## src/rtl/mod_counter.sv

```systemverilog
// Modulo up/down counter with prescaler, synchronous clear/load and terminal-count flags.
// Optional macro COUNTER_SATURATE_EN: hold at the terminal value instead of wrapping.
module mod_counter #(
   parameter int     WIDTH    = 8,
   parameter longint MODULUS  = 256,
   parameter int     PRESCALE = 1
) (
   input  logic             clk,
   input  logic             reset,
   input  logic             en,
   input  logic             up,
   input  logic             clear,
   input  logic             load,
   input  logic [WIDTH-1:0] load_val,
   output logic [WIDTH-1:0] count,
   output logic             tick,
   output logic             wrap,
   output logic             tc
);

   localparam int              PW       = (PRESCALE > 1) ? $clog2(PRESCALE) : 1;
   localparam logic [WIDTH-1:0] TERM    = WIDTH'(MODULUS - 64'sd1);
   localparam logic [PW-1:0]    PRE_TERM = PW'(PRESCALE - 1);
   localparam logic [WIDTH-1:0] ZERO    = {WIDTH{1'b0}};
   localparam logic [WIDTH-1:0] ONE     = {{(WIDTH-1){1'b0}}, 1'b1};
   localparam logic [PW-1:0]    PZERO   = {PW{1'b0}};
   localparam logic [PW-1:0]    PONE    = {{(PW-1){1'b0}}, 1'b1};

   logic [WIDTH-1:0] count_q, count_d;
   logic [PW-1:0]    pre_q, pre_d;
   logic             tick_q, tick_d;
   logic             wrap_q, wrap_d;
   logic             step_s;
   logic             at_term_s;

   // Next-state: clear beats load beats step; the limit is MODULUS-1, not the register width.
   always_comb begin
      count_d   = count_q;
      pre_d     = pre_q;
      tick_d    = 1'b0;
      wrap_d    = 1'b0;
      step_s    = en && (pre_q == PRE_TERM);
      at_term_s = up ? (count_q == TERM) : (count_q == ZERO);
      if (clear) begin
         count_d = ZERO;
         pre_d   = PZERO;
      end else if (load) begin
         count_d = (load_val > TERM) ? TERM : load_val;
         pre_d   = PZERO;
      end else if (step_s) begin
         pre_d = PZERO;
         if (at_term_s) begin
            wrap_d = 1'b1;
`ifdef COUNTER_SATURATE_EN
            count_d = count_q;
            tick_d  = 1'b0;
`else
            count_d = up ? ZERO : TERM;
            tick_d  = 1'b1;
`endif
         end else begin
            count_d = up ? (count_q + ONE) : (count_q - ONE);
            tick_d  = 1'b1;
         end
      end else if (en) begin
         pre_d = pre_q + PONE;
      end else begin
         pre_d = pre_q;
      end
   end

   // State registers with synchronous reset.
   always_ff @(posedge clk) begin
      if (reset) begin
         count_q <= ZERO;
         pre_q   <= PZERO;
         tick_q  <= 1'b0;
         wrap_q  <= 1'b0;
      end else begin
         count_q <= count_d;
         pre_q   <= pre_d;
         tick_q  <= tick_d;
         wrap_q  <= wrap_d;
      end
   end

   assign count = count_q;
   assign tick  = tick_q;
   assign wrap  = wrap_q;
   assign tc    = up ? (count_q == TERM) : (count_q == ZERO);

endmodule

```

## config.mk

```make
export PLATFORM = ihp-sg13g2
export DESIGN_NAME = mod_counter
export DESIGN_NICKNAME = d
export VERILOG_FILES = /design/src/rtl/mod_counter.sv
export SDC_FILE = /design/constraint.sdc
export NUM_CORES = 1
export LEC_CHECK = 0
export BUFFER_PORTS_ARGS = -buffer_cell sg13g2_buf_2
export CORE_AREA = 22 22 85 88
export DETAILED_ROUTE_END_ITERATION = 10
export DIE_AREA = 0 0 107 110
export PLACE_DENSITY = 0.57
export SYNTH_ARGS = -nofsm -noshare
export SYNTH_HDL_FRONTEND = slang
export SYNTH_SLANG_ARGS = --single-unit
```

## constraint.sdc

```tcl
create_clock -name clk -period 2.9 [get_ports clk]
set_input_delay 0.435 -clock clk [delete_from_list [all_inputs] [get_ports clk]]
set_output_delay 0.435 -clock clk [all_outputs]
set_load 0.01 [all_outputs]
```

==> key figures, run 1 <==
Detailed routing
  – Wire per inst: 21.6 um
  – ANT nets after route: 0
  – DR vias: 593
  – Drc violations: 0
  – DRT iter0 DRCs: 30
  – 1st-pass router iterations: 4
  – Top sig layer: Metal4
  – DR WL Metal4: 35 um
  – WL Metal2: 1310 um
  – Final WL: 2490 um
  – Number of vias per cell: 5.16
  – Metal3 WL: 1140 um

Synth
  – Synth Register Bits: 11
  – Post-synthesis sequential area ratio: 44.4%
  – Cell taking the most area after synthesis: dfrbpq_1
  – Netlist cell types: 25
  – Synthesis warning total: 1
  – Synth top area share: 44.4%
  – Mapped cell area: 1210 sq um
  – Avg Inst Size Synth: 15.6 sq um
  – Area contributors post-synth: dfrbpq_1, a21oi_1, xnor2_1
  – Synth Instances: 78

Clock tree
  – # clock sinks: 11
  – Maximum clock path buffer count: 2
  – CTS clock-pin slew for the worst setup and hold paths: 0.06 ns
  – Clk Latency, worst-skew pair: 0.17 ns
  – Root buf cell: buf_2
  – CTS tree: built
  – Postcts setup bufs: 0
  – H-tree depth: 1
  – PostCTS Resize Cnt: 0
  – CTS Buf Count: 3
  – # hold bufs at CTS: 0

Timing
  – Pins over their fanout limit: 0
  – Fin. max-slew vios: 0
  – Finish-stage setup viols: 0
  – Period utilization: 55.8%
  – Min cycle time layout: 1.62 ns
  – Final Hold Viols: 0
  – Slew HR: 88.8%
  – Worst hold margin: 0.302 ns
  – RSZ-0062 raised after global routing: false
  – Worst Tran Pin Value: 0.281 ns
  – Setup TNS: 0 ns
  – Achievable frequency: 617 MHz
  – Worst clock skew: 0.00765 ns

Worst hold path
  – Hold crit path type: flip-flop to flip-flop
  – Hold Startpoint: pre_q

Outcome
  – Status: complete, no violations

Critical path
  – Crit path cell chain: buf_2, nor4_2, nand3b_1, o21ai_1, buf_2
  – Max stage delay on crit path: 0.19 ns
  – CP endpoint kind: output pin
  – Delay-heaviest family, CP: simple AND/OR/NAND/NOR gates
  – Critical path type: input pin to output pin
  – Buf/Inv on CP: 2
  – Worst r2r src: count[0]
  – Crit-path max FO: 6
  – Crit start category: input pin
  – Worst EP required: 2.47 ns
  – Crit path from: up
  – CP most frequent cell: buf_2
  – Crit path DAT: 1.18 ns
  – Cell with the largest stage delay on the worst path: nor4_2

Floorplan
  – Rows: 17
  – TAP cells: 0
  – IO Count: 25
  – Die W: 107 um
  – Die Ht: 110 um
  – Starting Density: 30.0%
  – Die Area: 11800 sq um
  – Core ar.: 4040 sq um

Place
  – GPL Wtd Cong: 0.496
  – # port buffers: 24
  – DPL Wire Length: 2020 um
  – Placed cells: 111

Layout
  – Non-filler instance count after layout: 115
  – Number of fill cells in the layout: 270
  – Proportion of layout cells with a drive suffix above 1: 27.8%
  – Ant. Diodes: 0
  – Nets@finish: 130
  – Area grow syn2layout: 25.4%

Pwr
  – Worst VDD drop: 0.00182 V
  – PwrDens: 204 nW/um^2
  – Leak: 162 nW

Global route
  – Vias in the first global route: 639
  – Largest net degree at the start of global routing: 9
  – Total global routing overflow: 0
  – Total global routing track utilization: 3.10%
  – First-pass GRT wire length: 3900 um
  – Initial antenna violation count: 0

Flow run
  – Max Cap Violations: 0
==> sequential cells by signal, indices dropped and copies added (netlist names) <==
| register | cells |
|---|---|
| count | 8 |
| pre_q | 1 |
| tick | 1 |
| wrap | 1 |
==> cell families after synthesis <==
family | after synthesis | share of synthesized area [%]
AOI/OAI and AO/OA | 24 | 18.1
xor gates and xnor gates | 8 | 9.57
buffers and inverters | 5 | 3.14
DFF | 11 | 44.4
other | 1 | 0.598
and+or+nand+nor | 29 | 24.2
==> worst reg2reg max path: cells and delay by family (launching register included) <==
kind                      cells  stage delay (ns)
xor gates and xnor gates      1             0.11
DFF                           1             0.26
AOI/OAI and AO/OA             2             0.20
and+or+nand+nor               2             0.45
==> final timing paths <==
path         cells past startpoint  endpoint  slack [ns]
min                              2     pre_q        0.30
max                              5        tc        1.28
max reg2reg                      5  count[7]        1.77
min reg2reg                      2     pre_q        0.30
==> cell usage after synthesis (all sizes together) <==
cell type / number
a21oi: 12
dfrbpq: 11
o21ai: 11
xnor2: 7
nor2: 6
and2: 3
inv: 3
nand2: 3
nor3: 3
and4: 2
buf: 2
nand2b: 2
nand3: 2
nor2b: 2
nor4: 2
a22oi: 1
and3: 1
nand3b: 1
or2: 1
or3: 1
tiehi: 1
xor2: 1
==> power by group <==
part,switching [mW],internal (mW),total (mW)
Clock,0.0326,0.0217,0.0545
Sequential,0.00483,0.210,0.215
Combinational,0.0211,0.0191,0.0403
==> through the flow <==
| stage | power (mW) | setup WS (ns) | util (%) | cell area (sq um) |
|---|---|---|---|---|
| after floorplan | 0.242 | 1.54 | - | 1290 |
| after global placement | 0.260 | 1.31 | 36.9 | 1490 |
| after detailed placement | 0.260 | 1.27 | 36.9 | 1490 |
| after CTS | 0.315 | 1.26 | 37.7 | 1520 |
| after global routing | 0.325 | 1.17 | 37.7 | 1520 |
| final | 0.310 | 1.28 | 37.7 | 1520 |
==> area by class of cell <==
| cell class | count | area [sq um] | area share, % |
|---|---|---|---|
| flip-flops and latches | 11 | 539 | 35.4 |
| repair buffers | 25 | 225 | 14.8 |
| clock inverters | 1 | 5.44 | 0.358 |
| tie cells | 11 | 79.8 | 5.24 |
| clock buffers | 3 | 27.2 | 1.79 |
| multi-input cells | 61 | 630 | 41.4 |
| inverters | 3 | 16.3 | 1.07 |
==> layout by cell type, fill, tap and decap left out, types with 2 or more instances in the layout <==
| master | instances |
|---|---|
| nor2_1 | 6 |
| dfrbpq_1 | 11 |
| nor3_1 | 3 |
| and4_2 | 2 |
| xnor2_1 | 7 |
| inv_1 | 4 |
| buf_2 | 27 |
| nand2_1 | 3 |
| and2_1 | 3 |
| tiehi | 11 |
| nand3_1 | 2 |
| nor2b_1 | 2 |
| o21ai_1 | 11 |
| a21oi_1 | 12 |
==> layer usage <==
| layer | vias up | GRT usage (%) |
|---|---|---|
| Metal4 | 0 | 0.0408 |
| Metal1 | 343 | - |
| Metal3 | 7 | 4.94 |
| Metal5 | - | 0 |
| Metal2 | 243 | 7.72 |
Power figures use the tool's default switching activity.
==> inputs of run 2 (changes only) <==
--- a/config.mk
+++ b/config.mk
@@ -5,11 +5,12 @@
 export SDC_FILE = /design/constraint.sdc
 export NUM_CORES = 1
 export LEC_CHECK = 0
+export ABC_AREA = 1
 export BUFFER_PORTS_ARGS = -buffer_cell sg13g2_buf_2
 export CORE_AREA = 22 22 85 88
 export DETAILED_ROUTE_END_ITERATION = 10
 export DIE_AREA = 0 0 107 110
-export PLACE_DENSITY = 0.57
+export PLACE_DENSITY = 0.64
 export SYNTH_ARGS = -nofsm -noshare
 export SYNTH_HDL_FRONTEND = slang
 export SYNTH_SLANG_ARGS = --single-unit
==> constraint.sdc (replaced) <==
create_clock -name clk -period 1.62 [get_ports clk]
set_input_delay 0.243 -clock clk [delete_from_list [all_inputs] [get_ports clk]]
set_output_delay 0.243 -clock clk [all_outputs]
set_load 0.01 [all_outputs]
==> run 2 against run 1 <==
Via count grew 43%. First-iteration DRC count is 110% higher. Register-to-register slack worse by 1.3 ns. Clock-buffer cell count is the same. Largest cell class unchanged. Global-route usage up 0.87 points. Sequential power rose by 79%. Critical path depth is 5 higher. Combinational power grew to 2.5 times the previous value. Sequential share of layout area fell by 4.6 points. Non-clock buffer count is 2 higher.
==> key figures, run 2 <==
Synth
  – Synth top area share: 36.9% (was 44.4%)
  – Mapped cell area: 1460 sq um (was 1210 sq um)
  – Synth Instances: 114 (was 78)
  – Most common cell in the netlist: nand2_1 (was a21oi_1)
  – Post-synthesis sequential area ratio: 36.9% (was 44.4%)
  – Avg Inst Size Synth: 12.8 sq um (was 15.6 sq um)
  – Area contributors post-synth: dfrbpq_1, nand2_1, a21oi_1 (was dfrbpq_1, a21oi_1, xnor2_1)
  – Synth top cells by count: nand2_1, inv_1, dfrbpq_1 (was a21oi_1, dfrbpq_1, o21ai_1)
  – Synth Register Bits: 11 (unchanged)
  – Netlist cell types: 21 (was 25)
  – Ys flop type: dfrbpq_1 (unchanged)
  – Synthesis warning total: 1 (unchanged)
  – Cell taking the most area after synthesis: dfrbpq_1 (unchanged)

Clock tree
  – # hold bufs at CTS: 0 (unchanged)
  – # clock sinks: 11 (unchanged)
  – H-tree depth: 1 (unchanged)
  – CTS tree: built (unchanged)
  – Maximum clock path buffer count: 2 (unchanged)
  – CTS clock-pin slew for the worst setup and hold paths: 0.07 ns (was 0.06 ns)
  – PostCTS Resize Cnt: 0 (unchanged)
  – Root buf cell: buf_2 (unchanged)
  – Clk Latency, worst-skew pair: 0.17 ns (about the same)
  – Postcts setup bufs: 0 (unchanged)
  – CTS Buf Count: 3 (unchanged)

Timing
  – Min cycle time layout: 1.43 ns
  – Slew HR: 92.2% (was 88.8%)
  – Worst Tran Pin Value: 0.196 ns (was 0.281 ns)
  – Pins over their fanout limit: 0 (unchanged)
  – Fin. max-slew vios: 0 (unchanged)
  – RSZ-0062 raised after global routing: false (unchanged)
  – Setup TNS: 0 ns (unchanged)
  – Achievable frequency: 698 MHz
  – Period utilization: 88.5%
  – Worst clock skew: 0.00352 ns (was 0.00765 ns)
  – Worst hold margin: 0.203 ns (was 0.302 ns)
  – Finish-stage setup viols: 0 (unchanged)
  – Final Hold Viols: 0 (unchanged)

Flow run
  – Max Cap Violations: 0 (unchanged)

Critical path
  – Cell with the largest stage delay on the worst path: buf_1 (was nor4_2)
  – Crit path cell chain: buf_2, buf_1, nand2_1, nand2_1, nand2_1, nor3_1, nand2_1, nand2_2, o21ai_1, buf_2 (was buf_2, nor4_2, nand3b_1, o21ai_1, buf_2)
  – Worst EP required: 1.38 ns (was 2.47 ns)
  – Crit-path max FO: 6 (unchanged)
  – CP most frequent cell: nand2_1 (was buf_2)
  – Worst r2r src: count[2] (was count[0])
  – Reg2reg path depth: 9 (was 5)
  – Max stage delay on crit path: 0.16 ns (was 0.19 ns)
  – CP endpoint kind: output pin (unchanged)
  – Critical path type: input pin to output pin (unchanged)
  – Critical register-to-register path endpoint: count[7] (unchanged)
  – Crit path DAT: 1.19 ns (was 1.18 ns)
  – Worst R2R Setup Slack: 0.47 ns (was 1.77 ns)
  – Crit start category: input pin (unchanged)

Worst hold path
  – Hold Path Stages: 2 (unchanged)
  – Hold crit path type: input pin to flip-flop (was flip-flop to flip-flop)
  – Hold EP: pre_q (unchanged)
  – Hold Startpoint: en (was pre_q)

Detailed routing
  – DRT iter0 DRCs: 64 (was 30)
  – WL Metal2: 1840 um (was 1310 um)
  – Number of vias per cell: 5.53 (was 5.16)
  – 1st-pass router iterations: 4 (unchanged)
  – Wire per inst: 20.8 um (was 21.6 um)
  – DR vias: 846 (was 593)
  – Drc violations: 0 (unchanged)
  – Metal3 WL: 1260 um (was 1140 um)
  – DR WL Metal4: 83 um (was 35 um)
  – Final WL: 3180 um (was 2490 um)
  – ANT nets after route: 0 (unchanged)

Global route
  – First-pass GRT wire length: 5050 um (was 3900 um)
  – Total global routing track utilization: 3.97% (was 3.10%)
  – Vias in the first global route: 805 (was 639)
  – Largest net degree at the start of global routing: 9 (unchanged)
  – Initial antenna violation count: 0 (unchanged)
  – Total global routing overflow: 0 (unchanged)

Pwr
  – Sw frac: 21.5% (was 18.9%)
  – PwrDens: 335 nW/um^2 (was 204 nW/um^2)
  – Worst VDD drop: 0.00187 V (was 0.00182 V)
  – Leak: 146 nW (was 162 nW)
  – P_int: 0.460 mW (was 0.251 mW)
  – Share of power burned in the clock network: 17.0% (was 17.6%)
  – Combinational Power Share: 17.2% (was 13.0%)
  – Sequential share of power: 65.7% (was 69.4%)
  – P_sw: 0.126 mW (was 0.0586 mW)

Floorplan
  – IO Count: 25 (unchanged)
  – Die W: 107 um (unchanged)
  – Die Ht: 110 um (unchanged)
  – TAP cells: 0 (unchanged)
  – Core ar.: 4040 sq um (unchanged)
  – Rows: 17 (unchanged)
  – Die Area: 11800 sq um (unchanged)
  – Starting Density: 36.1% (was 30.0%)

Layout
  – Proportion of layout cells with a drive suffix above 1: 19.0% (was 27.8%)
  – Most common cell after layout, fill and taps aside: buf_2 (unchanged)
  – Ant. Diodes: 0 (unchanged)
  – Max FFs per register: 8 (unchanged)
  – Area grow syn2layout: 20.0% (was 25.4%)
  – Final core utilization: 43.3% (was 37.7%)
  – Nets@finish: 168 (was 130)
  – Most frequent cells in the layout: buf_2, nand2_1, inv_1 (was buf_2, a21oi_1, o21ai_1, dfrbpq_1, tiehi)

Place
  – # port buffers: 24 (unchanged)
  – GPL Wtd Cong: 0.500 (was 0.496)
  – DPL Wire Length: 2570 um (was 2020 um)

Outcome
  – Status: complete, no violations (unchanged)
==> run 2: cell count changes after synthesis, sizes merged, moves of 3 or more <==
cell / previous run / this run
o21ai: 11 / 7
nand2b: 2 / 5
xnor2: 7 / 3
a22oi: 1 / 5
nand2: 3 / 25
nand3: 2 / 10
inv: 3 / 14
==> run 2: cell families (layout without fill, tap and decap cells) <==
kind of cell	count (synthesis)	count (layout)	share of synthesized area (%)
other	1	11	0.498
buffers and inverters	16	45	8.83
AND/OR/NAND/NOR	59	59	34.5
flip-flops	11	11	36.9
AO/OA/AOI/OAI	22	22	14.3
XOR/XNOR	5	5	4.98
==> run 2: worst max path at each step <==
stage,end,cells past startpoint,from,slack [ns]
after floorplan,tc,7,up,0.55
after global placement,tc,10,up,0.25
after detailed placement,tc,10,up,0.20
after CTS,tc,10,up,0.20
after global routing,tc,10,up,0.09
final,tc,10,up,0.19
==> run 2: through the flow <==
| step | instance area, sq um | std cells | total power, mW | setup slack [ns] |
|---|---|---|---|---|
| 3_3_place_gp | 1720 | 149 | 0.492 | 0.254 |
| 5_1_grt | 1750 | 153 | 0.612 | 0.0940 |
| 6_report | 1750 | 153 | 0.586 | 0.186 |
| 4_1_cts | 1750 | 153 | 0.590 | 0.202 |
| 3_5_place_dp | 1720 | 149 | 0.493 | 0.200 |
| 2_1_floorplan | 1530 | 124 | 0.461 | 0.545 |
==> run 2: worst max-delay path: cells and delay by family <==
family	cells	cell delay (ns)
and+or+nand+nor	6	0.52
buffers and inverters	3	0.35
AOI/OAI and AO/OA	1	0.07
==> run 2: layout make-up <==
cell class | count | area (sq um)
Fill cell | 272 | 2290
Multi-Input combinational cell | 86 | 784
Sequential cell | 11 | 539
Timing Repair Buffer | 27 | 240
Tie cell | 11 | 79.8
Inverter | 14 | 76.2
Clock buffer | 3 | 27.2
Clock inverter | 1 | 5.44
==> run 2: power by group through the flow <==
stage | sequential (mW) | combinational, mW | clock (mW)
5_1_grt | 0.385 | 0.114 | 0.113
2_1_floorplan | 0.392 | 0.0691 | 0
3_5_place_dp | 0.393 | 0.100 | 0
3_3_place_gp | 0.393 | 0.0990 | 0
6_report | 0.385 | 0.101 | 0.0998
4_1_cts | 0.385 | 0.101 | 0.104
==> run 2: layer usage <==
layer	vias up	share of wire (%)	global-route usage (%)
Metal4	0	2.6	0
Metal1	451	-	-
Metal5	-	0	0
Metal3	19	40	5.22
Metal2	376	58	11.4
==> inputs of run 3 (changes only) <==
==> constraint.sdc (replaced) <==
create_clock -name clk -period 1.6 [get_ports clk]
set_input_delay 0.24 -clock clk [delete_from_list [all_inputs] [get_ports clk]]
set_output_delay 0.24 -clock clk [all_outputs]
set_load 0.01 [all_outputs]
==> run 3 against run 2 <==
Clock power shrank 2.4%. Final cell count is the same. Utilization is the same. Sequential share of layout area is the same. Sequential cell count is the same. Register-to-register slack is essentially flat. Die area is the same. Sequential power grew 1%. Critical path depth shrank 3. Global-route usage is essentially flat. Design area is the same. Critical path type is now flip-flop to output pin.
==> key figures, run 3 (same netlist as run 2, synthesis figures left out) <==
Outcome
  – Status: complete, no violations (unchanged)

Detailed routing
  – DR vias: 837 (was 846)
  – Drc violations: 0 (unchanged)
  – 1st-pass router iterations: 3 (was 4)
  – ANT nets after route: 0 (unchanged)
  – DRT iter0 DRCs: 31 (was 64)
  – Wire per inst: 20.4 um (was 20.8 um)
  – Final WL: 3130 um (was 3180 um)
  – Number of vias per cell: 5.47 (was 5.53)

Timing
  – Final Hold Viols: 0 (unchanged)
  – Finish-stage setup viols: 0 (unchanged)
  – Min cycle time layout: 1.39 ns
  – Period utilization: 87.0%
  – Worst hold margin: 0.202 ns (was 0.203 ns)
  – Fin. max-slew vios: 0 (unchanged)
  – Worst clock skew: 0.00569 ns (was 0.00352 ns)
  – Worst Tran Pin Value: 0.196 ns (about the same)
  – Slew HR: 92.2% (about the same)
  – Setup TNS: 0 ns (unchanged)
  – RSZ-0062 raised after global routing: false (unchanged)
  – Pins over their fanout limit: 0 (unchanged)
  – Achievable frequency: 719 MHz

Clock tree
  – CTS Buf Count: 3 (unchanged)
  – # hold bufs at CTS: 0 (unchanged)
  – Maximum clock path buffer count: 2 (unchanged)
  – H-tree depth: 1 (unchanged)
  – PostCTS Resize Cnt: 0 (unchanged)
  – Root buf cell: buf_2 (unchanged)
  – CTS clock-pin slew for the worst setup and hold paths: 0.07 ns (about the same)
  – Clk Latency, worst-skew pair: 0.17 ns (about the same)
  – CTS tree: built (unchanged)
  – Postcts setup bufs: 0 (unchanged)
  – # clock sinks: 11 (unchanged)

Floorplan
  – Die Ht: 110 um (unchanged)
  – Starting Density: 36.1% (unchanged)
  – Die Area: 11800 sq um (unchanged)
  – IO Count: 25 (unchanged)
  – Core ar.: 4040 sq um (unchanged)
  – Die W: 107 um (unchanged)
  – TAP cells: 0 (unchanged)
  – Rows: 17 (unchanged)

Layout
  – Nets@finish: 168 (unchanged)
  – Most common cell after layout, fill and taps aside: buf_2 (unchanged)
  – Max FFs per register: 8 (unchanged)
  – Ant. Diodes: 0 (unchanged)
  – Area grow syn2layout: 20.0% (unchanged)
  – Most frequent cells in the layout: buf_2, nand2_1, inv_1 (unchanged)
  – Number of fill cells in the layout: 281 (was 272)
  – Proportion of layout cells with a drive suffix above 1: 19.0% (unchanged)

Critical path
  – Worst EP required: 1.36 ns (was 1.38 ns)
  – Cell with the largest stage delay on the worst path: dfrbpq_1 (was buf_1)
  – CP endpoint kind: output pin (unchanged)
  – Buf/Inv on CP: 1 (was 3)
  – Delay-heaviest family, CP: simple AND/OR/NAND/NOR gates (unchanged)
  – Crit-path max FO: 6 (unchanged)
  – Reg2reg path depth: 8 (was 9)
  – Crit path DAT: 1.15 ns (was 1.19 ns)
  – CP most frequent cell: nand2_2 (was nand2_1)
  – Critical register-to-register path endpoint: count[7] (unchanged)
  – Max stage delay on crit path: 0.27 ns (was 0.16 ns)
  – Crit path cell chain: xnor2_1, nand3_1, nand2_2, nand2_1, nand2_2, o21ai_1, buf_2 (was buf_2, buf_1, nand2_1, nand2_1, nand2_1, nor3_1, nand2_1, nand2_2, o21ai_1, buf_2)
  – Critical path type: flip-flop to output pin (was input pin to output pin)
  – Worst R2R Setup Slack: 0.46 ns (was 0.47 ns)
  – Crit start category: flip-flop (was input pin)
  – Worst r2r src: count[2] (unchanged)

Place
  – # port buffers: 24 (unchanged)
  – GPL Wtd Cong: 0.500 (unchanged)
  – DPL Wire Length: 2540 um (was 2570 um)

Global route
  – Total global routing overflow: 0 (unchanged)
  – Total global routing track utilization: 3.94% (was 3.97%)
  – Initial antenna violation count: 0 (unchanged)
  – Vias in the first global route: 830 (was 805)
  – Largest net degree at the start of global routing: 9 (unchanged)
  – First-pass GRT wire length: 5030 um (was 5050 um)

Pwr
  – Leak: 145 nW (was 146 nW)
  – Worst VDD drop: 0.00233 V (was 0.00187 V)
  – PwrDens: 337 nW/um^2 (was 335 nW/um^2)

Flow run
  – Max Cap Violations: 0 (unchanged)

Worst hold path
  – Hold Path Stages: 2 (unchanged)
  – Hold EP: pre_q (unchanged)
  – Hold Startpoint: en (unchanged)
  – Hold crit path type: input pin to flip-flop (unchanged)
## run 3: cell counts in the layout (fill, tap and decap cells not counted)
No cell type changed its count.
## run 3: worst max path at each step
| stage | from | to | slack [ns] | depth (start not counted) |
|---|---|---|---|---|
| 2_1_floorplan | up | tc | 0.53 | 7 |
| 3_3_place_gp | up | tc | 0.30 | 8 |
| 3_5_place_dp | up | tc | 0.26 | 8 |
| 4_1_cts | count[2] | tc | 0.20 | 7 |
| 5_1_grt | count[3] | tc | 0.07 | 9 |
| 6_report | count[2] | tc | 0.21 | 7 |
## run 3: final cells by class
cell class / instances / area [sq um] / share of cell area [%]
multi-input combinational: 86 / 784 / 44.8
sequential: 11 / 539 / 30.8
timing repair buffer: 27 / 240 / 13.7
tie: 11 / 79.8 / 4.56
inverter: 14 / 76.2 / 4.35
clock buffer: 3 / 27.2 / 1.55
clock inverter: 1 / 5.44 / 0.311
## run 3: metrics by stage
stage | util (%) | instance area, sq um | power (mW) | cells | setup WS [ns]
after floorplan | - | 1530 | 0.467 | 124 | 0.531
after global placement | 42.5 | 1720 | 0.498 | 149 | 0.299
after detailed placement | 42.5 | 1720 | 0.499 | 149 | 0.256
after CTS | 43.3 | 1750 | 0.597 | 153 | 0.202
after global routing | 43.3 | 1750 | 0.619 | 153 | 0.0729
final | 43.3 | 1750 | 0.590 | 153 | 0.208
## run 3: power breakdown
group	switching [mW]	internal, mW
Sequential	0.00888	0.381
Clock	0.0579	0.0394
Combinational	0.0572	0.0451
## run 3: metal layers
| metal | vias up | routed length, um | GRT usage [%] | part of all wire, % |
|---|---|---|---|---|
| Metal1 | 454 | - | - | - |
| Metal2 | 372 | 1740 | 10.8 | 56 |
| Metal3 | 11 | 1300 | 5.51 | 42 |
| Metal4 | 0 | 83 | 0 | 2.7 |
| Metal5 | - | 0 | 0 | 0 |
## run 3: worst register-to-register path: cells and delay by family, from the launching register on
| family | cells | stage delay, ns |
|---|---|---|
| flops | 1 | 0.27 |
| xor+xnor | 1 | 0.18 |
| simple gates | 7 | 0.59 |
